File: src/rtl/ef_icap32_pkg.sv
// Shared types for the ef_icap32 input-capture timer: cfg mode encodings,
// FSM states and the saturating counter helper.
package ef_icap32_pkg;

  typedef enum logic [1:0] {
    MODE_PERIOD = 2'b00,
    MODE_HIGH   = 2'b01,
    MODE_LOW    = 2'b10,
    MODE_BOTH   = 2'b11
  } cap_mode_t;

  typedef enum logic [1:0] {
    ST_IDLE = 2'b00,
    ST_ARM  = 2'b01,
    ST_MEAS = 2'b10
  } cap_state_t;

  localparam logic [31:0] CNT_MAX = 32'hFFFF_FFFF;

  function automatic logic [31:0] sat_inc(input logic [31:0] v, input logic inc);
    return (inc && (v != CNT_MAX)) ? v + 32'd1 : v;
  endfunction

endpackage

File: src/rtl/ef_icap32_edge.sv
// Synchronizes the asynchronous capture input and produces one-clk rise/fall
// pulses by comparing the synchronized value against a last-value flop.
module ef_icap32_edge #(
  parameter int SYNC_STAGES = 2
) (
  input  logic clk,
  input  logic rst_n,
  input  logic sig,
  output logic rise,
  output logic fall
);

  logic [SYNC_STAGES-1:0] sync_q;
  logic                   last_q;

  always_ff @(posedge clk or negedge rst_n) begin
    if (!rst_n) begin
      sync_q <= '0;
      last_q <= 1'b0;
    end else begin
      sync_q <= {sync_q[SYNC_STAGES-2:0], sig};
      last_q <= sync_q[SYNC_STAGES-1];
    end
  end

  assign rise = sync_q[SYNC_STAGES-1] & ~last_q;
  assign fall = ~sync_q[SYNC_STAGES-1] & last_q;

endmodule

File: src/rtl/ef_icap32.sv
// Input-capture timer: measures period / high / low time of cap_in in
// prescaled ticks, with one-shot or continuous operation and a tick timeout.
module ef_icap32
  import ef_icap32_pkg::*;
#(
  parameter int PRW         = 16,
  parameter int SYNC_STAGES = 2
) (
  input  logic            clk,
  input  logic            rst_n,
  input  logic            en,
  input  logic            start,
  input  logic [PRW-1:0]  prescaler,
  input  logic [2:0]      cfg,
  input  logic [31:0]     timeout,
  input  logic            cap_in,
  output logic [31:0]     cnt,
  output logic [31:0]     cap_period,
  output logic [31:0]     cap_high,
  output logic            cap_valid,
  output logic            timeout_flag,
  output logic            busy
);

  cap_state_t     state;
  cap_mode_t      mode;
  logic           continuous;
  logic           rise;
  logic           fall;
  logic           start_edge;
  logic           end_edge;
  logic [PRW-1:0] psc_cnt;
  logic           tick;
  logic [31:0]    cnt_inc;
  logic           timeout_hit;

  ef_icap32_edge #(
    .SYNC_STAGES(SYNC_STAGES)
  ) u_edge (
    .clk  (clk),
    .rst_n(rst_n),
    .sig  (cap_in),
    .rise (rise),
    .fall (fall)
  );

  assign mode       = cap_mode_t'(cfg[1:0]);
  assign continuous = cfg[2];
  assign start_edge = (mode == MODE_LOW)  ? fall : rise;
  assign end_edge   = (mode == MODE_HIGH) ? fall : rise;

  // Free-running prescaler; held at the reload value while disabled.
  always_ff @(posedge clk or negedge rst_n) begin
    if (!rst_n) begin
      psc_cnt <= '0;
    end else if (!en || (psc_cnt == '0)) begin
      psc_cnt <= prescaler;
    end else begin
      psc_cnt <= psc_cnt - PRW'(1);
    end
  end

  assign tick = en && (psc_cnt == '0);

  // Captured values include the tick landing on the capturing clock, so an
  // interval of N clocks at prescaler 0 reads back as N.
  assign cnt_inc     = sat_inc(cnt, tick);
  assign timeout_hit = (timeout != 32'd0) && tick && (cnt == timeout);

  always_ff @(posedge clk or negedge rst_n) begin
    if (!rst_n) begin
      state        <= ST_IDLE;
      cnt          <= '0;
      cap_period   <= '0;
      cap_high     <= '0;
      cap_valid    <= 1'b0;
      timeout_flag <= 1'b0;
      busy         <= 1'b0;
    end else begin
      cap_valid    <= 1'b0;
      timeout_flag <= 1'b0;
      if (!en) begin
        state <= ST_IDLE;
        busy  <= 1'b0;
        cnt   <= '0;
      end else begin
        case (state)
          ST_IDLE: begin
            if (start) begin
              state <= ST_ARM;
              busy  <= 1'b1;
            end
          end
          ST_ARM: begin
            if (start_edge) begin
              state <= ST_MEAS;
              cnt   <= '0;
            end
          end
          ST_MEAS: begin
            if (end_edge) begin
              cap_period <= cnt_inc;
              cap_valid  <= 1'b1;
              if (!continuous) begin
                state <= ST_IDLE;
                busy  <= 1'b0;
                cnt   <= cnt_inc;
              end else if ((mode == MODE_PERIOD) || (mode == MODE_BOTH)) begin
                cnt <= '0;
              end else begin
                state <= ST_ARM;
                cnt   <= cnt_inc;
              end
            end else if (timeout_hit) begin
              timeout_flag <= 1'b1;
              cnt          <= '0;
              if (continuous) begin
                state <= ST_ARM;
              end else begin
                state <= ST_IDLE;
                busy  <= 1'b0;
              end
            end else begin
              cnt <= cnt_inc;
              if ((mode == MODE_BOTH) && fall) begin
                cap_high <= cnt_inc;
              end
            end
          end
          default: begin
            state <= ST_IDLE;
            busy  <= 1'b0;
          end
        endcase
      end
    end
  end

endmodule

File: config.mk
export PLATFORM = ihp-sg13g2
export DESIGN_NAME = ef_icap32
export DESIGN_NICKNAME = d
export VERILOG_FILES = /design/src/rtl/ef_icap32_pkg.sv /design/src/rtl/ef_icap32_edge.sv /design/src/rtl/ef_icap32.sv
export SDC_FILE = /design/constraint.sdc
export NUM_CORES = 1
export LEC_CHECK = 0
export ABC_AREA = 1
export BUFFER_PORTS_ARGS = -buffer_cell sg13g2_buf_2
export CAP_MARGIN = 5
export CORE_MARGIN = 20
export CORE_UTILIZATION = 30
export CTS_CLUSTER_SIZE = 8
export DETAILED_ROUTE_END_ITERATION = 10
export PLACE_DENSITY = 0.54
export SKIP_LAST_GASP = 1
export SLEW_MARGIN = 10
export SYNTH_ARGS = -nofsm -noshare
export SYNTH_HDL_FRONTEND = slang
export SYNTH_SLANG_ARGS = --single-unit
File: constraint.sdc
create_clock -name clk -period 4.8 [get_ports clk]
set_input_delay 0.24 -clock clk [delete_from_list [all_inputs] [get_ports clk]]
set_output_delay 0.24 -clock clk [all_outputs]
set_load 0.03 [all_outputs]
File: ihp-sg13g2_excerpts/config.mk
# From ihp-sg13g2/config.mk (excerpt)
# The design's config.mk overrides what is set with ?=.
export DONT_USE_CELLS += \
sg13g2_lgcp_1 \
sg13g2_sighold \
sg13g2_slgcp_1 \
sg13g2_dfrbp_2
export IO_PLACER_V ?= Metal2
export IO_PLACER_H ?= Metal3
export CORE_MARGIN ?= 17.5
export PLACE_DENSITY ?= 0.65
export MIN_ROUTING_LAYER    ?= Metal2
export MAX_ROUTING_LAYER    ?= Metal5
File: ihp-sg13g2_excerpts/tech.lef
# From ihp-sg13g2/lef/sg13g2_tech.lef (excerpt)
LAYER Metal2
  TYPE ROUTING ;
  DIRECTION VERTICAL ;
  PITCH 0.48 ;
  WIDTH 0.20 ;
END Metal2
LAYER Metal3
  TYPE ROUTING ;
  DIRECTION HORIZONTAL ;
  PITCH 0.42 ;
  WIDTH 0.20 ;
END Metal3
LAYER Metal4
  TYPE ROUTING ;
  DIRECTION VERTICAL ;
  PITCH 0.48 ;
  WIDTH 0.20 ;
END Metal4
LAYER Metal5
  TYPE ROUTING ;
  DIRECTION HORIZONTAL ;
  PITCH 0.42 ;
  WIDTH 0.20 ;
END Metal5
# From ihp-sg13g2/lef/sg13g2_stdcell.lef (excerpt)
SITE CoreSite
  CLASS CORE ;
  SIZE 0.48 BY 3.78 ;
END CoreSite
File: ihp-sg13g2_excerpts/setRC.tcl
# From ihp-sg13g2/setRC.tcl (excerpt)
# kohm/um and pF/um, for estimates until the routed wires are extracted.
set_layer_rc -layer Metal2 -resistance 2.53519E-03 -capacitance 1.69121E-04
set_layer_rc -layer Metal3 -resistance 1.54329E-03 -capacitance 1.82832E-04
set_layer_rc -layer Metal4 -resistance 6.31424E-04 -capacitance 1.66454E-04
set_layer_rc -layer Metal5 -resistance 6.84051E-04 -capacitance 8.57431E-05
set_wire_rc -signal -resistance 2.07259E-03 -capacitance 1.73072E-04
set_wire_rc -clock -resistance 2.48603E-03 -capacitance 1.44812E-04
File: ihp-sg13g2_excerpts/cells.lib
/* Excerpt of the cell library that the flow read, with its values unchanged. It holds, for a
   selection of cell families, the type with the most total area after synthesis of the first run.
   Some cells of the worst setup path after synthesis of the first run are included. Some of that
   path's arcs have their delay table, with only the index points near the path's slews and loads.
   Further tables are examples, with their first few index points only. Other cells, attributes and
   tables are omitted. */
/* ihp-sg13g2/lib/sg13g2_stdcell_typ_1p20V_25C.lib */
library (sg13g2_stdcell_typ_1p20V_25C) {
  delay_model : table_lookup;
  capacitive_load_unit (1,pf);
  leakage_power_unit : "1pW";
  time_unit : "1ns";
  voltage_unit : "1V";
  nom_temperature : 25;
  nom_voltage : 1.2;
  operating_conditions (sg13g2_stdcell_typ_1p20V_25C) {
    process : 1;
    temperature : 25;
    voltage : 1.2;
  }
  lu_table_template (TIMING_DELAY_7x7ds1) {
    variable_1 : input_net_transition;
    variable_2 : total_output_net_capacitance;
  }
  power_lut_template (passive_POWER_7x1ds1) {
    variable_1 : input_transition_time;
  }
  cell (sg13g2_buf_2) {
    area : 9.072;
    pin (X) {
      direction : "output";
      function : "A";
      timing () {
        related_pin : "A";
        timing_sense : positive_unate;
        timing_type : combinational;
        cell_fall (TIMING_DELAY_7x7ds1) {
          index_1 ("0.0186, 0.0966, 0.174");
          index_2 ("0.001, 0.0468");
          values ( \
            "0.0610477, 0.122568", \
            "0.0973287, 0.160149", \
            "0.121182, 0.185907" \
          );
        }
      }
    }
    pin (A) {
      direction : "input";
      capacitance : 0.00261926;
    }
  }
  cell (sg13g2_dfrbpq_1) {
    area : 48.9888;
    cell_leakage_power : 510.516;
    pin (Q) {
      direction : "output";
      function : "IQ";
      timing () {
        related_pin : "CLK";
        timing_sense : non_unate;
        timing_type : rising_edge;
        cell_fall (TIMING_DELAY_7x7ds1) {
          index_1 ("0.0186, 0.0966, 0.174");
          index_2 ("0.001, 0.0234");
          values ( \
            "0.154285, 0.209118", \
            "0.191894, 0.246853", \
            "0.217177, 0.272107" \
          );
        }
      }
    }
    pin (CLK) {
      direction : "input";
      capacitance : 0.00276968;
      internal_power () {
        rise_power (passive_POWER_7x1ds1) {
          index_1 ("0.0186, 0.0966, 0.174");
          values ( \
            "0.0110468, 0.0106605, 0.0106869" \
          );
        }
      }
    }
    pin (D) {
      direction : "input";
      capacitance : 0.00141962;
    }
    pin (RESET_B) {
      direction : "input";
      capacitance : 0.00508666;
    }
    ff (IQ,IQN) {
      clear : "RESET_B'";
      clocked_on : "CLK";
      next_state : "D";
    }
  }
  cell (sg13g2_inv_1) {
    area : 5.4432;
    cell_leakage_power : 63.0032;
    pin (Y) {
      direction : "output";
      function : "!(A)";
    }
    pin (A) {
      direction : "input";
      capacitance : 0.00286745;
    }
  }
  cell (sg13g2_nand2_1) {
    area : 7.2576;
    cell_leakage_power : 81.2456;
    pin (Y) {
      direction : "output";
      function : "!(A*B)";
    }
    pin (A) {
      direction : "input";
      capacitance : 0.00288593;
    }
    pin (B) {
      direction : "input";
      capacitance : 0.00297812;
    }
  }
  cell (sg13g2_nand3_1) {
    area : 9.072;
    pin (Y) {
      direction : "output";
      function : "!(A*B*C)";
      timing () {
        related_pin : "A";
        timing_sense : negative_unate;
        timing_type : combinational;
        cell_fall (TIMING_DELAY_7x7ds1) {
          index_1 ("0.0966, 0.174, 0.3294");
          index_2 ("0.001, 0.0234");
          values ( \
            "0.0694206, 0.217081", \
            "0.0856332, 0.252329", \
            "0.108146, 0.311207" \
          );
        }
      }
    }
    pin (A) {
      direction : "input";
      capacitance : 0.00287977;
    }
    pin (B) {
      direction : "input";
      capacitance : 0.00300949;
    }
    pin (C) {
      direction : "input";
      capacitance : 0.00297917;
    }
  }
  cell (sg13g2_nor2_2) {
    area : 10.8864;
    pin (Y) {
      direction : "output";
      function : "!(A+B)";
      timing () {
        related_pin : "A";
        timing_sense : negative_unate;
        timing_type : combinational;
        cell_rise (TIMING_DELAY_7x7ds1) {
          index_1 ("0.0186, 0.0966");
          index_2 ("0.001, 0.0234, 0.039");
          values ( \
            "0.0393946, 0.106203, 0.15156", \
            "0.0627281, 0.136898, 0.183051" \
          );
        }
      }
    }
    pin (A) {
      direction : "input";
      capacitance : 0.00580332;
    }
    pin (B) {
      direction : "input";
      capacitance : 0.00560432;
    }
  }
  cell (sg13g2_nor3_1) {
    area : 9.072;
    pin (Y) {
      direction : "output";
      function : "!(A+B+C)";
      timing () {
        related_pin : "C";
        timing_sense : negative_unate;
        timing_type : combinational;
        cell_rise (TIMING_DELAY_7x7ds1) {
          index_1 ("0.0186, 0.0966");
          index_2 ("0.001, 0.0234");
          values ( \
            "0.05497, 0.255903", \
            "0.079928, 0.28532" \
          );
        }
      }
    }
    pin (A) {
      direction : "input";
      capacitance : 0.00301098;
    }
    pin (B) {
      direction : "input";
      capacitance : 0.00302226;
    }
    pin (C) {
      direction : "input";
      capacitance : 0.00289876;
    }
  }
  cell (sg13g2_nor3_2) {
    area : 16.3296;
    pin (Y) {
      direction : "output";
      function : "!(A+B+C)";
      timing () {
        related_pin : "C";
        timing_sense : negative_unate;
        timing_type : combinational;
        cell_rise (TIMING_DELAY_7x7ds1) {
          index_1 ("0.0966, 0.174, 0.3294");
          index_2 ("0.001, 0.0468, 0.078");
          values ( \
            "0.0695274, 0.282839, 0.420789", \
            "0.0837911, 0.313448, 0.451341", \
            "0.103388, 0.372808, 0.514885" \
          );
        }
      }
    }
    pin (A) {
      direction : "input";
      capacitance : 0.00575969;
    }
    pin (B) {
      direction : "input";
      capacitance : 0.0057518;
    }
    pin (C) {
      direction : "input";
      capacitance : 0.00557185;
    }
  }
  cell (sg13g2_o21ai_1) {
    area : 9.072;
    cell_leakage_power : 126.64;
    pin (Y) {
      direction : "output";
      function : "!((A1+A2)*B1)";
    }
    pin (A1) {
      direction : "input";
      capacitance : 0.00337155;
    }
    pin (A2) {
      direction : "input";
      capacitance : 0.0033406;
    }
    pin (B1) {
      direction : "input";
      capacitance : 0.00320963;
    }
  }
  cell (sg13g2_xnor2_1) {
    area : 14.5152;
    pin (Y) {
      direction : "output";
      function : "!(A^B)";
      timing () {
        related_pin : "B";
        timing_sense : non_unate;
        timing_type : combinational;
        cell_rise (TIMING_DELAY_7x7ds1) {
          index_1 ("0.0966, 0.174, 0.3294");
          index_2 ("0.001, 0.0234");
          values ( \
            "0.0754391, 0.216223", \
            "0.0931871, 0.250497", \
            "0.117208, 0.310498" \
          );
        }
      }
    }
    pin (A) {
      direction : "input";
      capacitance : 0.00562179;
    }
    pin (B) {
      direction : "input";
      capacitance : 0.00508831;
    }
  }
}
== The excerpt's cells in the synthesized netlist of the first run ==
{| class="wikitable"
|+ Instances and area
! cell type !! number !! area (µm²)
|-
| dfrbpq_1 || 120 || 5878.7
|-
| nand2_1 || 81 || 587.9
|-
| o21ai_1 || 60 || 544.3
|-
| inv_1 || 90 || 489.9
|-
| xnor2_1 || 25 || 362.9
|-
| nand3_1 || 34 || 308.4
|-
| nor3_1 || 12 || 108.9
|-
| nor3_2 || 5 || 81.6
|-
| nor2_2 || 4 || 43.5
|-
| buf_2 || 2 || 18.1
|-
| other types (17) || 237 || 2323.8
|-
| total || 670 || 10748.1
|}

== Worst setup path after synthesis of the first run, arc by arc ==
OpenSTA, ideal clock, no wires.

* Kind: register to register
* Launch clock arrival: 0.0000 ns

{| class="wikitable"
|+ Arc by arc
! cell type !! timing arc !! edge in and out !! input transition (ns) !! output load (pF) !! cell delay (ns)
|-
| dfrbpq_1 || CLK -> Q || rise -> fall || 0.0000 || 0.0148 || 0.1791
|-
| nor2_2 || A -> Y || fall -> rise || 0.0541 || 0.0139 || 0.0904
|-
| nand4_1 || A -> Y || rise -> fall || 0.0778 || 0.0163 || 0.2034
|-
| nor3_2 || C -> Y || fall -> rise || 0.2136 || 0.0110 || 0.1412
|-
| nand3_1 || A -> Y || rise -> fall || 0.1308 || 0.0155 || 0.1778
|-
| nor3_2 || C -> Y || fall -> rise || 0.1611 || 0.0107 || 0.1296
|-
| nand3_1 || A -> Y || rise -> fall || 0.1220 || 0.0141 || 0.1650
|-
| nor3_2 || C -> Y || fall -> rise || 0.1493 || 0.0118 || 0.1322
|-
| nand3_1 || A -> Y || rise -> fall || 0.1265 || 0.0137 || 0.1634
|-
| nor3_2 || C -> Y || fall -> rise || 0.1467 || 0.0195 || 0.1691
|-
| nand3_1 || A -> Y || rise -> fall || 0.1698 || 0.0026 || 0.0964
|-
| buf_2 || A -> X || fall -> fall || 0.0724 || 0.0192 || 0.1108
|-
| nor2_2 || B -> Y || fall -> rise || 0.0434 || 0.0080 || 0.0604
|-
| nand2_1 || A -> Y || rise -> fall || 0.0571 || 0.0079 || 0.0731
|-
| nor3_1 || C -> Y || fall -> rise || 0.0776 || 0.0051 || 0.1113
|-
| xnor2_1 || B -> Y || rise -> rise || 0.1107 || 0.0088 || 0.1286
|-
| nand2_1 || A -> Y || rise -> fall || 0.1135 || 0.0028 || 0.0654
|-
| nand2_1 || A -> Y || fall -> rise || 0.0464 || 0.0014 || 0.0315
|}

* Arrival: 2.2289 ns
* Required time: 4.6825 ns
* Setup slack: 2.4535 ns

==> load_flow_metrics.sql, run 1 <==
INSERT INTO impl_metrics (metric_group, metric, value, unit) VALUES
('run_status', 'status', 'finished with violations', ''),
('run_status', 'failed_checks', 'fanout limit', ''),
('clock_tree', 'postCtsSetupRepairBufs', '0', ''),
('synthesis', 'yosys_warnings', '1', ''),
('drt', 'dr.first_iter.drc_count', '186', ''),
('power_and_ir_drop', 'leakagePower', '1400', 'nW'),
('placement', 'count_of_input_and_output_buffers', '154', ''),
('power_and_ir_drop', 'power.density', '266', 'nW/um^2'),
('drt', 'route.vias.total', '5296', ''),
('cells_and_area', 'area_growth_syn_to_layout', '28.8', '%'),
('synthesis', 'synth_top_cell_by_area', 'sg13g2_dfrbpq_1', ''),
('synthesis', 'post_synthesis_cell_area', '10700', 'um^2'),
('synthesis', 'synth.ff_latch_count', '120', ''),
('synthesis', 'synthDistinctLibCells', '27', ''),
('synthesis', 'post_synth_most_frequent_cells', 'sg13g2_dfrbpq_1, sg13g2_inv_1, sg13g2_nand2_1', ''),
('placement', 'routability_congestion_estimate', '0.507', ''),
('hold_path', 'min_delay_worst_endpoint', 'psc_cnt[2]$_DFF_PN0_', ''),
('placement', 'place_inst', '843', ''),
('drt', 'first_pass_iters', '4', ''),
('sta', 'post-route-min-period', '3010', 'ps'),
('clock_tree', 'clk_latency', '380', 'ps'),
('die', 'io_pins', '155', ''),
('worst_setup_path', 'crit_type', 'flop to flop', ''),
('die', 'tap_cells', '0', ''),
('cells_and_area', 'final-instance-count-excl-fill', '902', ''),
('cells_and_area', 'antenna_diode_count', '0', ''),
('synthesis', 'synth.area.top_cells', 'sg13g2_dfrbpq_1, sg13g2_nand2_1, sg13g2_o21ai_1', ''),
('global_route', 'antenna_found_initial', '0', ''),
('worst_setup_path', 'r2r_slack', '1790', 'ps'),
('sta', 'post-route-period-util', '62.7', '%'),
('synthesis', 'seq_area_frac_synth', '54.7', '%'),
('flow_run', 'max-cap-violations', '0', ''),
('clock_tree', 'tritoncts', 'done', ''),
('synthesis', 'synth_nets', '726', ''),
('global_route', 'grt_util_all_layers', '7.28', '%'),
('global_route', 'grt_max_degree', '17', ''),
('clock_tree', 'cts.repair.resized', '0', ''),
('sta', 'layout_setup_ws', '1790', 'ps'),
('drt', 'dr_wl_metal4', '325', 'um'),
('clock_tree', 'clock_tree.htree_level_count', '5', ''),
('synthesis', 'synth.avg_cell_area', '16.0', 'um^2'),
('cells_and_area', 'final_layout_size_suffix_gt1_share', '23.6', '%'),
('die', 'initial_utilization', '30.7', '%'),
('cells_and_area', 'finalNetCount', '952', ''),
('sta', 'max_slew.worst_pin.slew', '687', 'ps'),
('global_route', 'grt_overflow', '0', ''),
('hold_path', 'hold_path_depth', '3', ''),
('drt', 'route.layer.metal2.wl', '14300', 'um'),
('sta', 'final.setup_skew', '26.3', 'ps'),
('clock_tree', 'cts_buffers', '49', ''),
('sta', 'setup_total_negative_slack', '0', 'ps'),
('global_route', 'wire_length_of_the_first_global_routing_pass', '41800', 'um'),
('worst_setup_path', 'worstReg2RegStart', 'psc_cnt[0]$_DFF_PN0_', ''),
('sta', 'pins_over_their_fanout_limit', '1', ''),
('sta', 'max-slew-margin-rel', '72.6', '%'),
('drt', 'detail_route.wl_per_cell', '31.9', 'um'),
('sta', 'rsz_0062_raised_after_global_routing', 'no', ''),
('power_and_ir_drop', 'report.power.total', '0.00368', 'W'),
('die', 'placementRows', '49', ''),
('die', 'core_area', '35000', 'um^2'),
('placement', 'dp_slack', '1750', 'ps'),
('worst_setup_path', 'required', '5040', 'ps'),
('die', 'die_w', '229', 'um'),
('hold_path', 'worst_hold_path_type', 'primary input to flop', ''),
('die', 'chip_height', '229', 'um'),
('worst_setup_path', 'critPathLaunchType', 'flop', ''),
('worst_setup_path', 'worst-r2r-cell-count', '15', ''),
('clock_tree', 'tritoncts_num_sinks', '120', ''),
('drt', 'vias_per_cell', '5.87', ''),
('drt', 'drt_wl_total', '28800', 'um'),
('sta', 'setup_viol', '0', '');
[per-stage QoR]
stage               hold slack (ps)  util (%)
floorplan                       184         -
global placement                185      35.0
detailed placement              184      35.0
CTS                            8.66      39.5
global route                  0.434      39.5
finish                         29.1      39.5
[layer usage]
| metal | GRT usage (%) | vias to the layer above |
|---|---|---|
| Metal3 | 12.8 | 59 |
| Metal2 | 16.7 | 2464 |
| Metal4 | 0 | 0 |
| Metal1 | - | 2773 |
| Metal5 | 0 | - |
[registers in the layout (all words and copies together), names as in the netlist]
signal	cells
u_edge.last_q	1
psc_cnt	16
u_edge.sync_q	2
cnt	32
cap_high	32
busy	1
cap_valid	1
cap_period	32
state	2
timeout_flag	1
[cell usage in the layout (no fill, tap or decap), types with 2 or more instances in the layout]
master | Yosys | routed
sg13g2_buf_1 | 22 | 45
sg13g2_nor3_1 | 12 | 12
sg13g2_nor4_1 | 20 | 20
sg13g2_nand3_1 | 34 | 34
sg13g2_dlygate4sd3_1 | 0 | 2
sg13g2_mux2_1 | 12 | 12
sg13g2_a21o_1 | 7 | 7
sg13g2_nand3b_1 | 3 | 3
sg13g2_buf_2 | 2 | 154
sg13g2_nand2_1 | 81 | 81
sg13g2_xor2_1 | 17 | 17
sg13g2_inv_1 | 90 | 98
sg13g2_o21ai_1 | 60 | 60
sg13g2_buf_16 | 0 | 16
sg13g2_nor3_2 | 5 | 5
sg13g2_a22oi_1 | 11 | 11
sg13g2_buf_8 | 0 | 33
sg13g2_nor2_1 | 66 | 66
sg13g2_nor2b_1 | 5 | 5
sg13g2_or2_1 | 2 | 2
sg13g2_a21oi_1 | 49 | 49
sg13g2_xnor2_1 | 25 | 25
sg13g2_nor2_2 | 4 | 4
sg13g2_nand2b_1 | 6 | 6
sg13g2_nand4_1 | 12 | 12
sg13g2_dfrbpq_1 | 120 | 120
[power by group]
group	internal (W)	switching, W
clock	0.000991	0.000396
combinational	0.000199	0.000376
sequential	0.00164	0.0000733
total	0.00283	0.000846
[cell type report]
type	instances	area, um^2
fill	2236	21200
sequential	120	5880
multi-input combinational	434	4170
timing repair buffer	201	1760
clock buffer	49	1500
inverter	90	490
clock inverter	8	43.5
[worst max-delay path, stage by stage (launching register included)]
cell,delay (ps)
sg13g2_dfrbpq_1,200
sg13g2_nor2_2,110
sg13g2_nand4_1,240
sg13g2_nor3_2,170
sg13g2_nand3_1,210
sg13g2_nor3_2,150
sg13g2_nand3_1,190
sg13g2_nor3_2,160
sg13g2_nand3_1,250
sg13g2_inv_1,80
sg13g2_nand4_1,210
sg13g2_nand3b_1,140
sg13g2_nand2_1,250
sg13g2_inv_1,210
sg13g2_buf_1,220
sg13g2_o21ai_1,110
[cell families after synthesis]
logic type	Yosys count	synth area share (%)
XOR/XNOR	42	5.67
flip-flops	120	54.7
multiplexers	12	2.03
buffers and inverters	116	6.48
AND/OR/NAND/NOR	253	20.0
AO/OA/AOI/OAI	127	11.1
[how the worst max path moves through the flow]
stage / start / to / slack, ps / cells after the start
floorplan: psc_cnt[0]$_DFF_PN0_ / cnt[21]$_DFFE_PN0P_ / 2450 / 17
global placement: psc_cnt[0]$_DFF_PN0_ / cnt[11]$_DFFE_PN0P_ / 1830 / 15
detailed placement: psc_cnt[0]$_DFF_PN0_ / cnt[19]$_DFFE_PN0P_ / 1750 / 15
CTS: psc_cnt[0]$_DFF_PN0_ / cnt[19]$_DFFE_PN0P_ / 1710 / 15
global route: psc_cnt[0]$_DFF_PN0_ / cnt[19]$_DFFE_PN0P_ / 1380 / 15
finish: psc_cnt[0]$_DFF_PN0_ / cnt[10]$_DFFE_PN0P_ / 1790 / 15
No activity file was read; power rests on OpenSTA's default activity.
==> run 2, diff against run 1 <==
--- a/config.mk
+++ b/config.mk
@@ -5,14 +5,14 @@
 export SDC_FILE = /design/constraint.sdc
 export NUM_CORES = 1
 export LEC_CHECK = 0
-export ABC_AREA = 1
+export ABC_AREA = 0
 export BUFFER_PORTS_ARGS = -buffer_cell sg13g2_buf_2
 export CAP_MARGIN = 5
 export CORE_MARGIN = 20
 export CORE_UTILIZATION = 30
 export CTS_CLUSTER_SIZE = 8
 export DETAILED_ROUTE_END_ITERATION = 10
-export PLACE_DENSITY = 0.54
+export PLACE_DENSITY = 0.53
 export SKIP_LAST_GASP = 1
 export SLEW_MARGIN = 10
 export SYNTH_ARGS = -nofsm -noshare
==> constraint.sdc (replaced) <==
create_clock -name clk -period 3.1 [get_ports clk]
set_input_delay 0.155 -clock clk [delete_from_list [all_inputs] [get_ports clk]]
set_output_delay 0.155 -clock clk [all_outputs]
set_load 0.03 [all_outputs]
==> load_flow_metrics.sql, run 2 <==
INSERT INTO impl_metrics (metric_group, metric, value, unit) VALUES
('run_status', 'status', 'finished with violations', ''),
('run_status', 'failed_checks', 'fanout limit', ''),
('sta', 'pins_over_their_fanout_limit', '1', ''),
('cells_and_area', 'antenna_diode_count', '0', ''),
('drt', 'detail_route.wl_per_cell', '33.7', 'um'),
('worst_setup_path', 'critical_path.cell_chain', 'nor4_2 -> and3_1 -> nand2_1 -> or4_1 -> nand4_1 -> buf_4 -> buf_1 -> mux2_1', ''),
('synthesis', 'yosys_warnings', '1', ''),
('sta', 'max_slew.worst_pin.slew', '598', 'ps'),
('power_and_ir_drop', 'power.density', '312', 'nW/um^2'),
('worst_setup_path', 'required', '3350', 'ps'),
('synthesis', 'synth.area.top_cells', 'sg13g2_dfrbpq_1, sg13g2_mux2_1, sg13g2_xor2_1', ''),
('clock_tree', 'clock_tree.htree_level_count', '5', ''),
('drt', 'dr.first_iter.drc_count', '229', ''),
('placement', 'dp.final_hpwl', '22300', 'um'),
('global_route', 'grt_max_degree', '17', ''),
('sta', 'max-slew-margin-rel', '76.1', '%'),
('die', 'core_area', '36800', 'um^2'),
('drt', 'route.vias.total', '5017', ''),
('synthesis', 'post_synthesis_cell_area', '11500', 'um^2'),
('synthesis', 'synth.ff_latch_count', '120', ''),
('drt', 'drt_wl_total', '28000', 'um'),
('cells_and_area', 'multiInputGateArea', '4870', 'um^2'),
('drt', 'dr_wl_metal4', '511', 'um'),
('power_and_ir_drop', 'switching_share', '16.3', '%'),
('clock_tree', 'cts_buffers', '49', ''),
('sta', 'slew_violations', '0', ''),
('placement', 'routability_congestion_estimate', '0.513', ''),
('placement', 'placed_area', '12600', 'um^2'),
('sta', 'hold_violations', '0', ''),
('sta', 'setup_viol', '0', ''),
('placement', 'place_inst', '755', ''),
('cells_and_area', 'register_area', '5880', 'um^2'),
('die', 'initial_utilization', '31.1', '%'),
('placement', 'count_of_input_and_output_buffers', '154', ''),
('cells_and_area', 'layout_top_registers', 'cap_high x32, cap_period x32, cnt x32', ''),
('synthesis', 'seq_area_frac_synth', '51.3', '%'),
('cells_and_area', 'most_frequent_cells_in_the_layout', 'sg13g2_buf_2, sg13g2_dfrbpq_1, sg13g2_mux2_1', ''),
('die', 'chip_height', '235', 'um'),
('power_and_ir_drop', 'report.power.total', '0.00451', 'W'),
('synthesis', 'syn_inst', '599', ''),
('flow_run', 'max-cap-violations', '0', ''),
('power_and_ir_drop', 'power_switching', '0.000736', 'W'),
('synthesis', 'synth_nets', '655', ''),
('drt', 'drcViolationCount', '0', ''),
('clock_tree', 'clk_transition_reported_paths', '20', 'ps'),
('global_route', 'grt_overflow', '0', ''),
('drt', 'route.layer.metal2.wl', '14900', 'um'),
('die', 'die_area', '55400', 'um^2'),
('clock_tree', 'clk_root_buffer_cell', 'sg13g2_buf_8', ''),
('worst_setup_path', 'timing.critical_path.slowest_stage_cell', 'sg13g2_and3_1', ''),
('cells_and_area', 'leading_cell_type_in_the_layout_fill_and_taps_excluded', 'sg13g2_buf_2', ''),
('power_and_ir_drop', 'ir_worst_vdd', '0.00501', 'V'),
('synthesis', 'ys.flop_type', 'sg13g2_dfrbpq_1', ''),
('drt', 'wire_length_on_metal3', '12500', 'um'),
('synthesis', 'synth_top_cell_by_area', 'sg13g2_dfrbpq_1', ''),
('worst_setup_path', 'arrival', '2350', 'ps'),
('sta', 'post-route-min-period', '2110', 'ps'),
('clock_tree', 'cts.repair.resized', '0', ''),
('drt', 'vias_per_cell', '6.04', ''),
('hold_path', 'worst_hold_path_type', 'primary input to flop', ''),
('global_route', 'most_used_routing_layer_in_global_routing', 'Metal2', ''),
('synthesis', 'synthDistinctLibCells', '36', ''),
('synthesis', 'post_synth_most_frequent_cells', 'sg13g2_dfrbpq_1, sg13g2_mux2_1, sg13g2_xor2_1', ''),
('worst_setup_path', 'critPathLaunchType', 'flop', ''),
('sta', 'post-route-period-util', '68.0', '%'),
('sta', 'rsz_0062_raised_after_global_routing', 'no', ''),
('cells_and_area', 'final-instance-count-excl-fill', '831', ''),
('synthesis', 'synthMostInstantiatedCell', 'sg13g2_dfrbpq_1', ''),
('cells_and_area', 'fill_cells', '2322', ''),
('power_and_ir_drop', 'p_seq_share', '48.1', '%'),
('global_route', 'vias_in_the_first_global_route', '5297', ''),
('sta', 'final.setup_skew', '9.45', 'ps'),
('clock_tree', 'clk_latency', '370', 'ps'),
('global_route', 'globalRoutemetal3Util', '10.8', '%'),
('die', 'io_pins', '155', ''),
('clock_tree', 'clockBufferDepth', '3', ''),
('cells_and_area', 'postLayoutCellArea', '14500', 'um^2'),
('power_and_ir_drop', 'share_comb_of_total_power', '4.4', '%'),
('sta', 'fmaxAchievable', '474', 'MHz'),
('power_and_ir_drop', 'leakagePower', '1490', 'nW'),
('cells_and_area', 'final_util', '39.3', '%'),
('cells_and_area', 'area_growth_syn_to_layout', '26.3', '%'),
('die', 'die_w', '235', 'um'),
('power_and_ir_drop', 'share_clk_of_total_power', '47.5', '%'),
('worst_setup_path', 'end_kind', 'flop', ''),
('global_route', 'use_metal4', '0', '%'),
('clock_tree', 'tritoncts_num_sinks', '120', ''),
('cells_and_area', 'finalNetCount', '881', ''),
('synthesis', 'synth_largest_type_area_fraction', '51.3', '%'),
('worst_setup_path', 'crit_type', 'flop to flop', ''),
('cells_and_area', 'final_layout_size_suffix_gt1_share', '25.6', '%'),
('global_route', 'gr-usage-metal2', '16.5', '%'),
('clock_tree', 'postCtsSetupRepairBufs', '0', ''),
('global_route', 'antenna_found_initial', '0', ''),
('worst_setup_path', 'crit_path_max_incr_delay', '290', 'ps'),
('synthesis', 'synth.avg_cell_area', '19.1', 'um^2'),
('sta', 'setup_total_negative_slack', '0', 'ps'),
('global_route', 'grt_util_all_layers', '6.69', '%'),
('clock_tree', 'tritoncts', 'done', ''),
('die', 'placementRows', '50', ''),
('drt', 'first_pass_iters', '5', ''),
('worst_setup_path', 'path_max_fanout', '8', ''),
('die', 'tap_cells', '0', ''),
('power_and_ir_drop', 'internal-power', '0.00377', 'W'),
('global_route', 'wire_length_of_the_first_global_routing_pass', '40600', 'um'),
('drt', 'postRouteAntennaNets', '0', '');
[run 2: worst max-delay path: cells and delay by family (launching register included)]
kind	cells	cell delay, ps
DFF	1	220
muxes	1	200
and+or+nand+nor	5	1170
buffers and inverters	2	380
[run 2: routing by layer]
metal	vias up	part of all wire (%)
Metal1	2642	-
Metal5	-	0.025
Metal4	2	1.8
Metal2	2292	53
Metal3	81	45
[run 2: cells by family (layout without fill, tap and decap cells)]
kind of cell | after synthesis | after routing | synth area share, %
mux | 55 | 55 | 8.71
buf+inv | 65 | 297 | 6.15
xor+xnor | 71 | 71 | 9.00
flops | 120 | 120 | 51.3
compound gates | 97 | 97 | 8.84
simple gates | 191 | 191 | 16.0
[run 2: area by class of cell]
class / count / area share, %
multi-input combinational: 414 / 33.7
clock buffer: 49 / 10.4
sequential: 120 / 40.6
timing repair buffer: 222 / 14.3
inverter: 18 / 0.677
clock inverter: 8 / 0.301
[run 2: power by group through the flow]
stage | combinational (W) | clock, W | sequential [W]
floorplan | 0.0000778 | 0 | 0.00220
finish | 0.000200 | 0.00214 | 0.00217
detailed placement | 0.000186 | 0 | 0.00218
global route | 0.000221 | 0.00226 | 0.00217
CTS | 0.000203 | 0.00217 | 0.00217
global placement | 0.000187 | 0 | 0.00218
[run 2: through the flow]
| step | hold slack [ps] | setup slack [ps] |
|---|---|---|
| floorplan | 184 | 1400 |
| global placement | 184 | 1020 |
| detailed placement | 185 | 962 |
| CTS | 3.64 | 940 |
| global route | 3.66 | 763 |
| finish | 27.2 | 992 |
[run 2: timing repair]
item	in CTS	in global routing
hold buffers	19	0
hold endpoints to repair	17	0
endpoints found under the setup margin	0	0
[run 2: worst paths after layout]
path                            slack, ps                          to                       start  cells past startpoint
worst min-delay path                   30        state[0]$_DFFE_PN0P_                          en                      3
min in group asynchronous              40         cnt[22]$_DFFE_PN0P_                       rst_n                      1
worst min register to register        190  u_edge.sync_q[1]$_DFF_PN0_  u_edge.sync_q[0]$_DFF_PN0_                      0
max in group asynchronous            2290          cnt[4]$_DFFE_PN0P_                       rst_n                      4
worst max-delay path                  990    cap_high[25]$_DFFE_PN0P_        psc_cnt[0]$_DFF_PN0_                      8
worst max register to register        990    cap_high[25]$_DFFE_PN0P_        psc_cnt[0]$_DFF_PN0_                      8
==> run 3, diff against run 2 <==
==> constraint.sdc (replaced) <==
create_clock -name clk -period 2 [get_ports clk]
set_input_delay 0.1 -clock clk [delete_from_list [all_inputs] [get_ports clk]]
set_output_delay 0.1 -clock clk [all_outputs]
set_load 0.03 [all_outputs]
==> load_flow_metrics.sql, run 3 (synthesis results as in run 2) <==
INSERT INTO impl_metrics (metric_group, metric, value, unit) VALUES
('sta', 'post-route-period-util', '91.5', '%'),
('power_and_ir_drop', 'leakagePower', '1480', 'nW'),
('sta', 'setup_total_negative_slack', '0', 'ps'),
('placement', 'placed_area', '12800', 'um^2'),
('cells_and_area', 'leading_cell_type_in_the_layout_fill_and_taps_excluded', 'sg13g2_buf_2', ''),
('cells_and_area', 'finalNetCount', '912', ''),
('drt', 'dr.first_iter.drc_count', '221', ''),
('clock_tree', 'clk_root_buffer_cell', 'sg13g2_buf_8', ''),
('drt', 'drcViolationCount', '0', ''),
('run_status', 'status', 'finished with violations', ''),
('worst_setup_path', 'arrival', '2070', 'ps'),
('worst_setup_path', 'critical_path.cell_chain', 'xor2_1 -> nor4_1 -> nand4_1 -> or4_1 -> a21o_2 -> buf_1 -> a21o_1 -> a21o_1', ''),
('global_route', 'use_metal4', '0', '%'),
('worst_setup_path', 'critPathLaunchType', 'flop', ''),
('hold_path', 'worst_hold_path_type', 'primary input to flop', ''),
('sta', 'hold_violations', '0', ''),
('worst_setup_path', 'crit_path_max_incr_delay', '320', 'ps'),
('drt', 'route.vias.total', '5008', ''),
('sta', 'setup_viol', '0', ''),
('global_route', 'gr-usage-metal2', '16.5', '%'),
('power_and_ir_drop', 'report.power.total', '0.00699', 'W'),
('global_route', 'antenna_found_initial', '0', ''),
('global_route', 'grt_util_all_layers', '6.69', '%'),
('cells_and_area', 'final_util', '40.2', '%'),
('worst_setup_path', 'timing.critical_path.slowest_stage_cell', 'sg13g2_or4_1', ''),
('global_route', 'globalRoutemetal3Util', '10.9', '%'),
('die', 'chip_height', '235', 'um'),
('die', 'initial_utilization', '31.1', '%'),
('cells_and_area', 'postLayoutCellArea', '14800', 'um^2'),
('clock_tree', 'cts_buffers', '49', ''),
('drt', 'postRouteAntennaNets', '0', ''),
('placement', 'place_inst', '781', ''),
('global_route', 'grt_overflow', '0', ''),
('placement', 'count_of_input_and_output_buffers', '154', ''),
('cells_and_area', 'final_layout_size_suffix_gt1_share', '26.9', '%'),
('global_route', 'wire_length_of_the_first_global_routing_pass', '40900', 'um'),
('worst_setup_path', 'crit_type', 'flop to flop', ''),
('drt', 'vias_per_cell', '5.81', ''),
('sta', 'post-route-min-period', '1830', 'ps'),
('clock_tree', 'clk_transition_reported_paths', '20', 'ps'),
('worst_setup_path', 'crit_path_frequent_cell', 'sg13g2_a21o_1', ''),
('die', 'die_area', '55400', 'um^2'),
('sta', 'pins_over_their_fanout_limit', '1', ''),
('clock_tree', 'tritoncts_num_sinks', '120', ''),
('sta', 'final.setup_skew', '17.6', 'ps'),
('cells_and_area', 'antenna_diode_count', '0', ''),
('worst_setup_path', 'required', '2240', 'ps'),
('global_route', 'grt_max_degree', '17', ''),
('die', 'die_w', '235', 'um'),
('drt', 'detail_route.wl_per_cell', '32.7', 'um'),
('sta', 'slew_violations', '0', ''),
('flow_run', 'max-cap-violations', '0', ''),
('sta', 'max-slew-margin-rel', '88.7', '%'),
('power_and_ir_drop', 'ir_worst_vdd', '0.0106', 'V'),
('drt', 'drt_wl_total', '28200', 'um'),
('clock_tree', 'clk_latency', '370', 'ps'),
('global_route', 'most_used_routing_layer_in_global_routing', 'Metal2', ''),
('clock_tree', 'tritoncts', 'done', ''),
('cells_and_area', 'most_frequent_cells_in_the_layout', 'sg13g2_buf_2, sg13g2_dfrbpq_1, sg13g2_buf_1', ''),
('worst_setup_path', 'path_max_fanout', '8', ''),
('run_status', 'failed_checks', 'fanout limit', ''),
('sta', 'max_slew.worst_pin.slew', '284', 'ps'),
('sta', 'fmaxAchievable', '546', 'MHz'),
('worst_setup_path', 'end_kind', 'flop', ''),
('placement', 'dp.final_hpwl', '22600', 'um'),
('power_and_ir_drop', 'power.density', '472', 'nW/um^2'),
('die', 'placementRows', '50', ''),
('cells_and_area', 'final-instance-count-excl-fill', '862', ''),
('placement', 'routability_congestion_estimate', '0.511', ''),
('die', 'io_pins', '155', ''),
('drt', 'first_pass_iters', '4', ''),
('global_route', 'vias_in_the_first_global_route', '5350', ''),
('cells_and_area', 'area_growth_syn_to_layout', '29.3', '%'),
('clock_tree', 'clock_tree.htree_level_count', '5', ''),
('cells_and_area', 'layout_top_registers', 'cap_high x32, cap_period x32, cnt x32', ''),
('clock_tree', 'clockBufferDepth', '3', ''),
('die', 'core_area', '36800', 'um^2'),
('die', 'tap_cells', '0', '');
==> run 3: critical path: cells and delay by family, from the launching register on <==
kind / cells / cell delay (ps)
and+or+nand+nor: 3 / 670
AOI/OAI and AO/OA: 3 / 480
DFF: 1 / 250
buffers and inverters: 1 / 170
xor gates and xnor gates: 1 / 130
==> run 3: where the power goes <==
| group | total, W | switching, W | internal [W] |
|---|---|---|---|
| registers | 0.00336 | 0.0000348 | 0.00333 |
| clock network | 0.00331 | 0.000931 | 0.00238 |
| logic | 0.000319 | 0.000172 | 0.000147 |
| total | 0.00699 | 0.00114 | 0.00585 |
==> run 3: per-layer routing <==
metal / wire, um / part of all wire, %
Metal2: 15300 / 54
Metal3: 12500 / 44
Metal4: 365 / 1.3
Metal5: 0 / 0
==> run 3: path summary, 6_finish.rpt <==
kind | from | end | slack, ps | cells after the start
max reg2reg | cnt[28]$_DFFE_PN0P_ | cnt[22]$_DFFE_PN0P_ | 170 | 8
min reg2reg | u_edge.sync_q[0]$_DFF_PN0_ | u_edge.sync_q[1]$_DFF_PN0_ | 190 | 0
max | cnt[28]$_DFFE_PN0P_ | cnt[22]$_DFFE_PN0P_ | 170 | 8
min | start | busy$_DFFE_PN0P_ | 30 | 5
max in group asynchronous | rst_n | cap_period[11]$_DFFE_PN0P_ | 1000 | 5
min in group asynchronous | rst_n | u_edge.sync_q[0]$_DFF_PN0_ | 360 | 2
==> run 3: repair_timing <==
| item | in CTS | in global routing |
|---|---|---|
| setup buffers | 0 | 2 |
| hold buffers | 22 | 0 |
| endpoints found under the hold margin | 20 | 0 |
| resized for setup | 0 | 6 |
| setup endpoints to repair | 0 | 14 |
==> run 3: layout make-up <==
cell class | instances | area, um^2
inverters | 18 | 98.0
clock buffers | 49 | 1500
clock inverters | 8 | 43.5
fillers | 2274 | 22000
flip-flops and latches | 120 | 5880
multi-input cells | 414 | 4910
repair buffers | 253 | 2370
==> run 3: stage by stage <==
| step | setup slack (ps) | hold slack (ps) |
|---|---|---|
| after global placement | 101 | 185 |
| after CTS | 59.7 | 10.0 |
| after floorplan | 295 | 132 |
| after global routing | -0.0357 | 45.6 |
| after detailed placement | 95.2 | 187 |
| final | 169 | 34.2 |
